$ cat config.mk
export PLATFORM = ihp-sg13g2
export DESIGN_NAME = fm_add_rd_sched
export DESIGN_NICKNAME = d
export VERILOG_FILES = /design/src/rtl/fm_add_rd_sched.sv
export SDC_FILE = /design/constraint.sdc
export NUM_CORES = 1
export LEC_CHECK = 0
export BUFFER_PORTS_ARGS = -buffer_cell sg13g2_buf_2
export CAP_MARGIN = 20
export CORE_ASPECT_RATIO = 1.75
export CORE_MARGIN = 20
export CORE_UTILIZATION = 30
export DETAILED_ROUTE_END_ITERATION = 12
export SYNTH_ARGS = -nofsm -noshare
export SYNTH_HDL_FRONTEND = slang
export SYNTH_SLANG_ARGS = --single-unit
$ cat constraint.sdc
create_clock -name clk -period 1.5 [get_ports clk]
set_input_delay 0.225 -clock clk [delete_from_list [all_inputs] [get_ports clk]]
set_output_delay 0.225 -clock clk [all_outputs]
set_load 0.02 [all_outputs]
$ cat src/rtl/fm_add_rd_sched.sv
// rtl/fm_add_rd_sched.sv - DDR read scheduler: issues beat reads, tracks returns, writes assembled words to BRAM
module fm_add_rd_sched #(
   parameter int SEQ_CNT         = 5,
   parameter int APP_DATA_WIDTH  = 64,
   parameter int APP_ADDR_WIDTH  = 29,
   parameter int ADDR_STEP       = 8,
   parameter int BRAM_ADDR_WIDTH = 10,
   parameter int MAX_OUT         = 16
) (
   input  logic                       clk,
   input  logic                       rst_n,
   input  logic                       start,
   input  logic [APP_ADDR_WIDTH-1:0]  base_addr,
   input  logic [BRAM_ADDR_WIDTH:0]   word_cnt,
   output logic                       busy,
   output logic                       done,
   output logic                       app_en,
   output logic [2:0]                 app_cmd,
   output logic [APP_ADDR_WIDTH-1:0]  app_addr,
   input  logic                       app_rdy,
   input  logic [APP_DATA_WIDTH-1:0]  app_rd_data,
   input  logic                       app_rd_data_valid,
   output logic                       s2p_clr,
   output logic                       seq_en,
   output logic [APP_DATA_WIDTH-1:0]  seq,
   input  logic                       par_valid,
   output logic                       bram_we,
   output logic [BRAM_ADDR_WIDTH-1:0] bram_addr
);

   localparam logic [1:0] S_IDLE  = 2'd0;
   localparam logic [1:0] S_ISSUE = 2'd1;
   localparam logic [1:0] S_DRAIN = 2'd2;
   localparam logic [1:0] S_FIN   = 2'd3;

   // Beat counters must hold the largest word_cnt times SEQ_CNT.
   localparam int TOT_W = BRAM_ADDR_WIDTH + 1 + $clog2(SEQ_CNT + 1);
   localparam int OUT_W = $clog2(MAX_OUT) + 1;
   localparam logic [TOT_W-1:0] SEQ_CNT_W = TOT_W'(SEQ_CNT);
   localparam logic [OUT_W-1:0] MAX_OUT_W = OUT_W'(MAX_OUT);

   logic [1:0]                 state_q, state_d;
   logic [APP_ADDR_WIDTH-1:0]  addr_q, addr_d;
   logic [TOT_W-1:0]           total_q, total_d;
   logic [TOT_W-1:0]           issued_q, issued_d;
   logic [OUT_W-1:0]           outst_q, outst_d;
   logic [BRAM_ADDR_WIDTH:0]   words_q, words_d;
   logic [BRAM_ADDR_WIDTH:0]   wr_cnt_q, wr_cnt_d;
   logic [BRAM_ADDR_WIDTH-1:0] bram_addr_q, bram_addr_d;
   logic                       s2p_clr_q, s2p_clr_d;
   logic                       accept;
   logic [BRAM_ADDR_WIDTH:0]   written_nxt;

   always_comb begin
      busy        = (state_q == S_ISSUE) || (state_q == S_DRAIN);
      done        = (state_q == S_FIN);
      app_en      = (state_q == S_ISSUE) && (issued_q < total_q) && (outst_q < MAX_OUT_W);
      app_cmd     = 3'b001;
      app_addr    = addr_q;
      accept      = app_en && app_rdy;
      seq_en      = busy && app_rd_data_valid;
      seq         = app_rd_data;
      bram_we     = busy && par_valid;
      bram_addr   = bram_addr_q;
      s2p_clr     = s2p_clr_q;
      written_nxt = wr_cnt_q + (bram_we ? {{BRAM_ADDR_WIDTH{1'b0}}, 1'b1} : '0);
   end

   always_comb begin
      state_d     = state_q;
      addr_d      = addr_q;
      total_d     = total_q;
      issued_d    = issued_q;
      outst_d     = outst_q;
      words_d     = words_q;
      wr_cnt_d    = wr_cnt_q;
      bram_addr_d = bram_addr_q;
      s2p_clr_d   = 1'b0;
      case (state_q)
         S_IDLE: begin
            if (start) begin
               s2p_clr_d   = 1'b1;
               addr_d      = base_addr;
               words_d     = word_cnt;
               total_d     = TOT_W'(word_cnt) * SEQ_CNT_W;
               issued_d    = '0;
               outst_d     = '0;
               wr_cnt_d    = '0;
               bram_addr_d = '0;
               state_d     = (word_cnt != '0) ? S_ISSUE : S_FIN;
            end
         end
         S_ISSUE, S_DRAIN: begin
            if (accept) begin
               issued_d = issued_q + TOT_W'(1);
               addr_d   = addr_q + APP_ADDR_WIDTH'(ADDR_STEP);
            end
            // A return in the same cycle as an accept leaves the count unchanged.
            if (accept && !app_rd_data_valid)
               outst_d = outst_q + OUT_W'(1);
            else if (!accept && app_rd_data_valid && (outst_q != '0))
               outst_d = outst_q - OUT_W'(1);
            if (bram_we) begin
               bram_addr_d = bram_addr_q + BRAM_ADDR_WIDTH'(1);
               wr_cnt_d    = written_nxt;
            end
            if (state_q == S_ISSUE) begin
               if (accept && (issued_q + TOT_W'(1) == total_q))
                  state_d = S_DRAIN;
            end else if (written_nxt == words_q) begin
               state_d = S_FIN;
            end
         end
         S_FIN:   state_d = S_IDLE;
         default: state_d = S_IDLE;
      endcase
   end

   always_ff @(posedge clk or negedge rst_n) begin
      if (!rst_n) begin
         state_q     <= S_IDLE;
         addr_q      <= '0;
         total_q     <= '0;
         issued_q    <= '0;
         outst_q     <= '0;
         words_q     <= '0;
         wr_cnt_q    <= '0;
         bram_addr_q <= '0;
         s2p_clr_q   <= 1'b0;
      end else begin
         state_q     <= state_d;
         addr_q      <= addr_d;
         total_q     <= total_d;
         issued_q    <= issued_d;
         outst_q     <= outst_d;
         words_q     <= words_d;
         wr_cnt_q    <= wr_cnt_d;
         bram_addr_q <= bram_addr_d;
         s2p_clr_q   <= s2p_clr_d;
      end
   end

endmodule

$ cat ihp-sg13g2_excerpts/config.mk
# From ihp-sg13g2/config.mk (excerpt)
# A value set with ?= is a default, which the design's own settings replace.
export DONT_USE_CELLS += \
sg13g2_lgcp_1 \
sg13g2_sighold \
sg13g2_slgcp_1 \
sg13g2_dfrbp_2
export IO_PLACER_V ?= Metal2
export IO_PLACER_H ?= Metal3
export MIN_ROUTING_LAYER    ?= Metal2
export MAX_ROUTING_LAYER    ?= Metal5
$ cat ihp-sg13g2_excerpts/tech.lef
# From ihp-sg13g2/lef/sg13g2_tech.lef (excerpt)
LAYER Metal2
  TYPE ROUTING ;
  DIRECTION VERTICAL ;
  PITCH 0.48 ;
  WIDTH 0.20 ;
END Metal2
LAYER Metal3
  TYPE ROUTING ;
  DIRECTION HORIZONTAL ;
  PITCH 0.42 ;
  WIDTH 0.20 ;
END Metal3
LAYER Metal4
  TYPE ROUTING ;
  DIRECTION VERTICAL ;
  PITCH 0.48 ;
  WIDTH 0.20 ;
END Metal4
LAYER Metal5
  TYPE ROUTING ;
  DIRECTION HORIZONTAL ;
  PITCH 0.42 ;
  WIDTH 0.20 ;
END Metal5
# From ihp-sg13g2/lef/sg13g2_stdcell.lef (excerpt)
SITE CoreSite
  CLASS CORE ;
  SIZE 0.48 BY 3.78 ;
END CoreSite
$ cat ihp-sg13g2_excerpts/setRC.tcl
# From ihp-sg13g2/setRC.tcl (excerpt)
# Resistance in kohm and capacitance in pF, per um of wire. Final timing uses extracted values instead.
set_layer_rc -layer Metal2 -resistance 2.53519E-03 -capacitance 1.69121E-04
set_layer_rc -layer Metal3 -resistance 1.54329E-03 -capacitance 1.82832E-04
set_layer_rc -layer Metal4 -resistance 6.31424E-04 -capacitance 1.66454E-04
set_layer_rc -layer Metal5 -resistance 6.84051E-04 -capacitance 8.57431E-05
set_wire_rc -signal -resistance 2.07259E-03 -capacitance 1.73072E-04
set_wire_rc -clock -resistance 2.48603E-03 -capacitance 1.44812E-04
$ cat ihp-sg13g2_excerpts/cells.lib
/* Parts of the Liberty data used for synthesis and timing (excerpt, values as in the source). It
   holds, for a selection of cell families, the type with the most instances after synthesis of the
   first run. Some cells of the worst setup path after synthesis of the first run are included.
   Delay tables are given for some arcs of that path, cut to the rows and columns near its slews and
   loads. Where several tables fit an arc's edges, the slowest sets its delay; tables that set no
   delay on this path are left out. Everything else is left out. */
/* ihp-sg13g2/lib/sg13g2_stdcell_typ_1p20V_25C.lib */
library (sg13g2_stdcell_typ_1p20V_25C) {
  delay_model : table_lookup;
  capacitive_load_unit (1,pf);
  leakage_power_unit : "1pW";
  time_unit : "1ns";
  voltage_unit : "1V";
  nom_temperature : 25;
  nom_voltage : 1.2;
  operating_conditions (sg13g2_stdcell_typ_1p20V_25C) {
    process : 1;
    temperature : 25;
    voltage : 1.2;
  }
  lu_table_template (TIMING_DELAY_7x7ds1) {
    variable_1 : input_net_transition;
    variable_2 : total_output_net_capacitance;
  }
  cell (sg13g2_a221oi_1) {
    area : 14.5152;
    pin (Y) {
      direction : "output";
      function : "!((A1*A2)+(B1*B2)+C1)";
      timing () {
        related_pin : "B1";
        timing_sense : negative_unate;
        timing_type : combinational;
        when : "(A1 * !A2 * B2 * !C1)";
        cell_fall (TIMING_DELAY_7x7ds1) {
          index_1 ("0.0186, 0.0966");
          index_2 ("0.001, 0.0234");
          values ( \
            "0.0456987, 0.140543", \
            "0.0772352, 0.182867" \
          );
        }
      }
    }
    pin (A1) {
      direction : "input";
      capacitance : 0.00296655;
    }
    pin (A2) {
      direction : "input";
      capacitance : 0.00300247;
    }
    pin (B1) {
      direction : "input";
      capacitance : 0.00292453;
    }
    pin (B2) {
      direction : "input";
      capacitance : 0.00302059;
    }
    pin (C1) {
      direction : "input";
      capacitance : 0.0028559;
    }
  }
  cell (sg13g2_buf_1) {
    area : 7.2576;
    cell_leakage_power : 110.317;
    pin (X) {
      direction : "output";
      function : "A";
    }
    pin (A) {
      direction : "input";
      capacitance : 0.00226339;
    }
  }
  cell (sg13g2_buf_4) {
    area : 14.5152;
    pin (X) {
      direction : "output";
      function : "A";
      timing () {
        related_pin : "A";
        timing_sense : positive_unate;
        timing_type : combinational;
        cell_rise (TIMING_DELAY_7x7ds1) {
          index_1 ("0.0186, 0.0966");
          index_2 ("0.001, 0.0936, 0.156");
          values ( \
            "0.0708627, 0.146472, 0.190494", \
            "0.112562, 0.189354, 0.233147" \
          );
        }
      }
    }
    pin (A) {
      direction : "input";
      capacitance : 0.00370215;
    }
  }
  cell (sg13g2_dfrbpq_1) {
    area : 48.9888;
    cell_leakage_power : 510.516;
    pin (Q) {
      direction : "output";
      function : "IQ";
    }
    pin (CLK) {
      direction : "input";
      capacitance : 0.00276968;
    }
    pin (D) {
      direction : "input";
      capacitance : 0.00141962;
    }
    pin (RESET_B) {
      direction : "input";
      capacitance : 0.00508666;
    }
    ff (IQ,IQN) {
      clear : "RESET_B'";
      clocked_on : "CLK";
      next_state : "D";
    }
  }
  cell (sg13g2_mux2_1) {
    area : 18.144;
    pin (X) {
      direction : "output";
      function : "(!S*A0)+(S*A1)";
      timing () {
        related_pin : "S";
        timing_sense : negative_unate;
        timing_type : combinational;
        when : "(A0 * !A1)";
        cell_rise (TIMING_DELAY_7x7ds1) {
          index_1 ("0.0186, 0.0966");
          index_2 ("0.001, 0.0234, 0.039");
          values ( \
            "0.115562, 0.184804, 0.228487", \
            "0.148863, 0.218209, 0.261906" \
          );
        }
      }
    }
    pin (A0) {
      direction : "input";
      capacitance : 0.00278055;
    }
    pin (A1) {
      direction : "input";
      capacitance : 0.00288461;
    }
    pin (S) {
      direction : "input";
      capacitance : 0.00505031;
    }
  }
  cell (sg13g2_nand2_1) {
    area : 7.2576;
    cell_leakage_power : 81.2456;
    pin (Y) {
      direction : "output";
      function : "!(A*B)";
    }
    pin (A) {
      direction : "input";
      capacitance : 0.00288593;
    }
    pin (B) {
      direction : "input";
      capacitance : 0.00297812;
    }
  }
  cell (sg13g2_nor2_1) {
    area : 7.2576;
    cell_leakage_power : 82.9235;
    pin (Y) {
      direction : "output";
      function : "!(A+B)";
    }
    pin (A) {
      direction : "input";
      capacitance : 0.00304068;
    }
    pin (B) {
      direction : "input";
      capacitance : 0.00291906;
    }
  }
  cell (sg13g2_nor2_2) {
    area : 10.8864;
    pin (Y) {
      direction : "output";
      function : "!(A+B)";
      timing () {
        related_pin : "A";
        timing_sense : negative_unate;
        timing_type : combinational;
        cell_fall (TIMING_DELAY_7x7ds1) {
          index_1 ("0.0186, 0.0966");
          index_2 ("0.001, 0.0234");
          values ( \
            "0.0236448, 0.0508169", \
            "0.0488899, 0.091966" \
          );
        }
      }
    }
    pin (A) {
      direction : "input";
      capacitance : 0.00580332;
    }
    pin (B) {
      direction : "input";
      capacitance : 0.00560432;
    }
  }
  cell (sg13g2_o21ai_1) {
    area : 9.072;
    cell_leakage_power : 126.64;
    pin (Y) {
      direction : "output";
      function : "!((A1+A2)*B1)";
    }
    pin (A1) {
      direction : "input";
      capacitance : 0.00337155;
    }
    pin (A2) {
      direction : "input";
      capacitance : 0.0033406;
    }
    pin (B1) {
      direction : "input";
      capacitance : 0.00320963;
    }
  }
}
== Use of the excerpt's cells after synthesis of the first run ==
{| class="wikitable"
|+ Instances and area
! library cell !! number !! area of all instances (µm²)
|-
| buf_1 || 127 || 921.7
|-
| o21ai_1 || 108 || 979.8
|-
| dfrbpq_1 || 95 || 4653.9
|-
| nand2_1 || 76 || 551.6
|-
| nor2_1 || 61 || 442.7
|-
| mux2_1 || 24 || 435.5
|-
| a221oi_1 || 10 || 145.2
|-
| buf_4 || 5 || 72.6
|-
| nor2_2 || 4 || 43.5
|-
| other types (28) || 393 || 4023.4
|-
| all cells || 903 || 12269.8
|}

== Worst setup path after synthesis of the first run, arc by arc ==
OpenSTA, ideal clock, no wires.

* Path type: flip-flop to flip-flop
* Launch clock arrival: 0.0000 ns

{| class="wikitable"
|+ Arc by arc
! library cell !! arc !! edge in and out !! slew at the input (ns) !! fanout !! load (pF) !! arc delay (ns)
|-
| dfrbpq_1 || CLK -> Q || rise -> rise || 0.0000 || 1 || 0.0087 || 0.1698
|-
| buf_8 || A -> X || rise -> rise || 0.0467 || 6 || 0.0233 || 0.0783
|-
| xnor2_1 || A -> Y || rise -> rise || 0.0264 || 4 || 0.0121 || 0.1227
|-
| and4_1 || C -> X || rise -> rise || 0.1327 || 1 || 0.0029 || 0.1812
|-
| a221oi_1 || B1 -> Y || rise -> fall || 0.0396 || 1 || 0.0030 || 0.0629
|-
| a221oi_1 || A1 -> Y || fall -> rise || 0.0703 || 1 || 0.0027 || 0.1406
|-
| buf_2 || A -> X || rise -> rise || 0.1045 || 5 || 0.0177 || 0.1220
|-
| nor2_2 || A -> Y || rise -> fall || 0.0503 || 1 || 0.0084 || 0.0450
|-
| buf_8 || A -> X || fall -> fall || 0.0302 || 10 || 0.0324 || 0.0796
|-
| mux2_1 || S -> X || fall -> rise || 0.0280 || 1 || 0.0039 || 0.1284
|-
| buf_4 || A -> X || rise -> rise || 0.0343 || 6 || 0.0206 || 0.0953
|-
| mux2_1 || S -> X || rise -> fall || 0.0383 || 1 || 0.0028 || 0.1522
|-
| a21o_1 || A2 -> X || fall -> fall || 0.0361 || 1 || 0.0014 || 0.1088
|}

* Arrival time: 1.4869 ns
* Required time: 1.3811 ns
* Path slack: -0.1058 ns

==> impl_metrics.tcl, run 1 <==
set metrics [dict create \
    grt_pass1_wl_mm 41.3 \
    drv_fanout 1 \
    regArea_um2 4660 \
    end_kind "output pin" \
    clock_skew_ns 0.00860 \
    final_util_pct 36.1 \
    final-setup-viol-count 47 \
    use_metal4_pct 0.328 \
    dr.pass1.iters 4 \
    rows 70 \
    ant_nets 0 \
    report.final.slew_viol_count 0 \
    hold_viol 0 \
    irDropWorstVdd_mv 20.5 \
    wl_metal2_mm 14.9 \
    viasPerCell 6.08 \
    die_w_um 193 \
    antenna_found_initial 0 \
    leakagePower_nw 1690 \
    critPathKind "flip-flop to output pin" \
    cp.arrival_ns 1.55 \
    die_y_um 308 \
    period_minus_slack_ns 1.78 \
    grt_pass1_vias 6408 \
    fill_cells 2649 \
    final_cell_area_um2 14600 \
    pin_count 222 \
    multi_input_comb_area_um2 6260 \
    numPortBuffers 90 \
    violations "max-fanout violations, negative setup slack" \
    cap_violations 0 \
    avgSynthCellArea_um2 13.6 \
    hold_buffers 0 \
    cts_buffers 17 \
    wirelength_mm 26.7 \
    fp.dieArea_um2 59300 \
    synth_cell_types 37 \
    period_share_pct 118 \
    fin_ws_ns -0.276 \
    relSlewSlack_pct 89.7 \
    synthesis.instances 903 \
    cts_tree "done" \
    dr_wl_metal3_mm 10.5 \
    coreArea_um2 40400 \
    nNetsFinal 1182 \
    track_usage_pct 6.03 \
    tightest_slew_ns 0.258 \
    cp.required_ns 1.27 \
    clk_latency_ns 0.31 \
    setup-tns-final_ns -3.08 \
    use_metal3_pct 8.13 \
    n_tap_cell 0 \
    max_freq_ghz 0.563 \
    grt_max_degree 17 \
    worstSetupStartpointType "flip-flop" \
    root_buffer "buf_8" \
    clockBufferDepth 2 \
    vias 6592 \
    initial_core_util_pct 30.4 \
    synth_seq_cells 95 \
    grt_overflow_total 0 \
    diodes 0 \
    top_usage_layer "Metal2" \
    dp_hpwl_mm 21.7 \
    drive_above_1_share_pct 15.7 \
    path_max_fanout 3 \
    routabilityCongestion 0.483 \
    wl_metal4_mm 1.37 \
    p_per_area_nw_per_um2 801 \
    placed_cell_area_um2 13500 \
    metal2_usage_pct 16.6 \
    cts.sinks 95 \
    clk_pin_slew_ns 0.03 \
    ys_seq_area_share_pct 37.9 \
    avgRoutedWirePerCell_um 24.6 \
    first_iter_violations 502 \
    area_growth_pct 18.7 \
    yosys_warnings 1 \
    holdCritPathClass "primary input to flip-flop" \
    htree_num_levels 4 \
    grt_setup_unrepaired "yes" \
    drc 0 \
    status "finished with violations" \
    syn-cell-area_um2 12300 \
]
cell families (layout without fill, tap and decap cells):
kind of cell,count (synthesis),count (layout),share of synthesized area [%]
AND/OR/NAND/NOR,335,335,24.4
AO/OA/AOI/OAI,213,213,17.0
buffers and inverters,185,366,11.2
flip-flops,95,95,37.9
XOR/XNOR,49,49,5.80
multiplexers,24,24,3.55
other,2,3,0.118
Yosys cell counts:
cell	instances	area (um2)
a21o_1	15	191
a21oi_1	54	490
a221oi_1	10	145
a22oi_1	26	282
and2_1	19	172
and3_1	11	140
and4_1	6	87.1
buf_1	127	922
buf_2	13	118
buf_4	5	72.6
buf_8	2	47.2
dfrbpq_1	95	4650
inv_1	36	196
inv_4	2	21.8
mux2_1	24	435
nand2_1	76	552
nand2_2	2	21.8
nand2b_1	26	236
nand2b_2	1	14.5
nand3_1	50	454
nand3b_1	2	25.4
nand4_1	17	185
nor2_1	61	443
nor2_2	4	43.5
nor2b_1	15	136
nor2b_2	1	12.7
nor3_1	18	163
nor3_2	2	32.7
nor4_1	8	87.1
o21ai_1	108	980
or2_1	6	54.4
or3_1	8	102
or4_1	2	29.0
tiehi	1	7.26
tielo	1	7.26
xnor2_1	31	450
xor2_1	18	261
per-stage QoR:
stage          cells  setup slack [ns]  hold WS, ns  total power [mW]
6_report        1085            -0.276        0.116              11.7
2_1_floorplan    904           -0.0770        0.268              7.74
3_3_place_gp    1048            -0.258        0.284              8.91
3_5_place_dp    1048            -0.237        0.288              8.98
4_1_cts         1084            -0.300       0.0991              11.7
5_1_grt         1085            -0.377       0.0887              12.3
flip-flops by register name, indices dropped and copies added (netlist names):
register,cells
app_addr,29
issued_q,14
total_q,14
wr_cnt_q,11
bram_addr,10
words_q,9
outst_q,5
state_q,2
s2p_clr,1
report_power, final:
part           total [mW]  switching [mW]  internal, mW
registers            5.22           0.510          4.71
logic                3.93            2.07          1.86
clock network        2.51           0.806          1.70
final timing paths:
kind,start,end,slack (ns),depth (start not counted)
worst min-delay path,base_addr[2],app_addr[2],0.12,2
max in group asynchronous,rst_n,issued_q[4],0.89,3
min in group asynchronous,rst_n,outst_q[4],0.31,2
worst max-delay path,total_q[2],app_en,-0.28,7
worst max register to register,total_q[3],app_addr[3],-0.13,12
worst min register to register,words_q[6],words_q[6],0.29,2
final cells by class:
cell class / count / share of cell area, %
Inverter: 38 / 1.49
Multi-Input combinational cell: 621 / 43.0
Timing Repair Buffer: 296 / 17.5
Clock buffer: 31 / 5.84
Tie cell: 3 / 0.149
Sequential cell: 95 / 32.0
Clock inverter: 1 / 0.0374
worst max-delay path, cell delays in order, from the launching register on:
cell      delay [ns]
dfrbpq_1        0.18
nand2b_2        0.12
and4_1          0.10
a221oi_1        0.19
a221oi_1        0.15
buf_1           0.11
nor4_2          0.23
buf_2           0.16
layout by cell type, fill, tap and decap left out, drive strengths merged:
master	n
a21oi	54
buf	327
a21o	15
nand2b	27
o21ai	108
nor3	20
inv	39
nor2	65
a22oi	26
or4	2
nor2b	16
nand4	17
nand2	78
nor4	8
and4	6
a221oi	10
tielo	2
nand3	50
and2	19
tiehi	1
xnor2	31
mux2	24
and3	11
xor2	18
dfrbpq	95
or2	6
nand3b	2
or3	8
timing repair:
action | in CTS | in global routing
gates cloned | 0 | 0
setup buffers | 5 | 2
gates resized for setup | 26 | 6
setup endpoints to repair | 44 | 50
pin swaps | 11 | 6
metal layers:
layer,up-vias,part of all wire [%]
Metal5,-,0
Metal4,0,5.1
Metal3,205,39
Metal2,2949,56
Metal1,3438,-
No activity file was read; power rests on OpenSTA's default activity.
==> inputs of run 2 (changes only) <==
- REMOVE_ABC_BUFFERS: default -> 1
- TNS_END_PERCENT: default -> 50
==> run 2 against run 1 <==
Effect of this change: the flow still finishes with violations (max-fanout violations, negative setup slack); total power is 4.2% higher; die area stayed put; register-to-register slack worse by 0.05 ns; non-clock buffer count is 29 higher; clock skew is 0.0038 ns lower; worst setup slack better by 0.097 ns; core utilization is 1.7 points higher; combinational power is 17% higher; hold slack better by 0.0027 ns; fmax is 5.8% higher; critical path depth is 7 higher; first-iteration DRC count is 18% lower.
==> impl_metrics.tcl, run 2 (same netlist as run 1, synthesis figures left out) <==
set metrics [dict create \
    irDropWorstVdd_mv 7.01 \
    coreArea_um2 40400 \
    grt_max_degree 17 \
    crit_family "compound AO/OA/AOI/OAI gates" \
    viasPerCell 6.32 \
    root_buffer "buf_8" \
    cts_tree "done" \
    grt_setup_unrepaired "yes" \
    wl_metal4_mm 1.83 \
    first_iter_violations 413 \
    drive_above_1_share_pct 20.3 \
    numPortBuffers 90 \
    path_max_fanout 8 \
    dr.pass1.iters 5 \
    pre_cts_ws_ns -0.148 \
    track_usage_pct 7.16 \
    cts.sinks 95 \
    ant_nets 0 \
    status "finished with violations" \
    area_growth_pct 24.2 \
    clock_skew_ns 0.00478 \
    clockBufferDepth 2 \
    period_share_pct 112 \
    endpoint "app_addr[19]" \
    nNetsFinal 1211 \
    grt_pass1_vias 6637 \
    drv_fanout 1 \
    violations "max-fanout violations, negative setup slack" \
    fin_cells 1100 \
    r2r-start "total_q[2]" \
    grt_pass1_wl_mm 46.8 \
    die_w_um 193 \
    fin_ws_ns -0.179 \
    crit_start "total_q[2]" \
    final_cell_area_um2 15200 \
    critPathKind "flip-flop to flip-flop" \
    hold_viol 0 \
    max_stage_delay_ns 0.23 \
    die_y_um 308 \
    report.final.slew_viol_count 0 \
    pin_count 222 \
    cp.arrival_ns 1.86 \
    setup-tns-final_ns -4.73 \
    period_minus_slack_ns 1.68 \
    wirelength_mm 32.8 \
    clk_latency_ns 0.30 \
    avgRoutedWirePerCell_um 29.8 \
    cts_buffers 17 \
    clk_pin_slew_ns 0.03 \
    wl_metal2_mm 16.5 \
    htree_num_levels 4 \
    cap_violations 0 \
    r2r-end "app_addr[19]" \
    worstSetupStartpointType "flip-flop" \
    relSlewSlack_pct 89.8 \
    grt_overflow_total 0 \
    vias 6952 \
    end_kind "flip-flop" \
    path_cells "nand2b_2 > buf_1 > o21ai_1 > a221oi_1 > a221oi_1 > buf_8 > buf_2 > o21ai_1 > buf_8 > buf_8 > buf_16 > o21ai_1 > nand2_1 > nand2_1" \
    rrSetupSlack_ns -0.18 \
    max_freq_ghz 0.595 \
    tightest_slew_ns 0.256 \
    diodes 0 \
    crit_buf_inv 6 \
    antenna_found_initial 0 \
    initial_core_util_pct 30.4 \
    slowest_stage "a221oi_1" \
    holdCritPathClass "primary input to flip-flop" \
    final-setup-viol-count 46 \
    n_tap_cell 0 \
    placed_cell_area_um2 13700 \
    dr_wl_metal3_mm 12.4 \
    reg2reg_depth 14 \
    dp_hpwl_mm 26.0 \
    final_common_cell "buf_1" \
    leakagePower_nw 1660 \
    largest_register_ffs 29 \
    dp.cells 1064 \
    cp.required_ns 1.68 \
    fill_cells 2633 \
    routabilityCongestion 0.483 \
    layout_common_cells "buf_1 (179), buf_2 (119), o21ai_1 (108)" \
    cp.depth 14 \
    rows 70 \
    fp.dieArea_um2 59300 \
    p_per_area_nw_per_um2 798 \
    drc 0 \
]
[run 2: cell count changes in the layout (fill, tap and decap cells not counted), moves of 3 or more]
cell / delta
a21oi_1: -23
a21oi_2: +23
nand2_1: -4
nor3_1: -4
dfrbpq_1: -3
nor3_2: +4
buf_8: +5
buf_16: +7
nand2_2: +4
dfrbpq_2: +3
[run 2: how the worst min path moves through the flow]
stage / start / end / slack (ns) / cells past startpoint
global placement: app_addr[28] / app_addr[28] / 0.28 / 2
detailed placement: words_q[6] / words_q[6] / 0.29 / 2
global route: base_addr[2] / app_addr[2] / 0.09 / 2
finish: base_addr[0] / app_addr[0] / 0.12 / 2
CTS: base_addr[19] / app_addr[19] / 0.1 / 3
floorplan: total_q[8] / total_q[8] / 0.27 / 2
[run 2: cell type report]
cell class	instances	area [um2]	area share (%)
Clock buffer	17	749	4.92
Clock inverter	1	5.44	0.0357
Inverter	38	218	1.43
Multi-Input combinational cell	621	6460	42.4
Sequential cell	95	4660	30.6
Tie cell	3	21.8	0.143
Timing Repair Buffer	325	3120	20.5
[run 2: where the power goes]
part           total [mW]  switching, mW  internal [mW]
Sequential           5.19          0.475           4.72
Combinational        4.60           2.32           2.28
Clock                2.36          0.766           1.60
Total                12.2           3.56           8.59
[run 2: metal layers]
metal	track usage [%]	share of wire (%)	up-vias
Metal4	1.05	5.6	62
Metal3	9.37	38	253
Metal5	1.68	6.1	-
Metal1	-	-	3484
Metal2	17.3	50	3153
[run 2: worst reg2reg max path: cells and delay by family (launching register included)]
family / cells / stage delay [ns]
buffers and inverters: 6 / 0.57
AOI/OAI and AO/OA: 5 / 0.60
and+or+nand+nor: 3 / 0.20
DFF: 1 / 0.18
[run 2: stage by stage]
step / total power, mW / utilization, % / hold WS, ns
6_report: 12.2 / 37.7 / 0.119
5_1_grt: 12.8 / 37.7 / 0.0945
4_1_cts: 12.0 / 37.1 / 0.0954
3_5_place_dp: 9.08 / 33.9 / 0.295
3_3_place_gp: 9.00 / 33.9 / 0.285
2_1_floorplan: 7.39 / - / 0.268
[run 2: what timing repair did]
item | CTS | global route
hold buffers | 0 | 0
resized for setup | 65 | 33
endpoints found under the hold margin | 0 | 0
setup buffers | 12 | 10
endpoints found under the setup margin | 46 | 54
pin swaps | 30 | 17
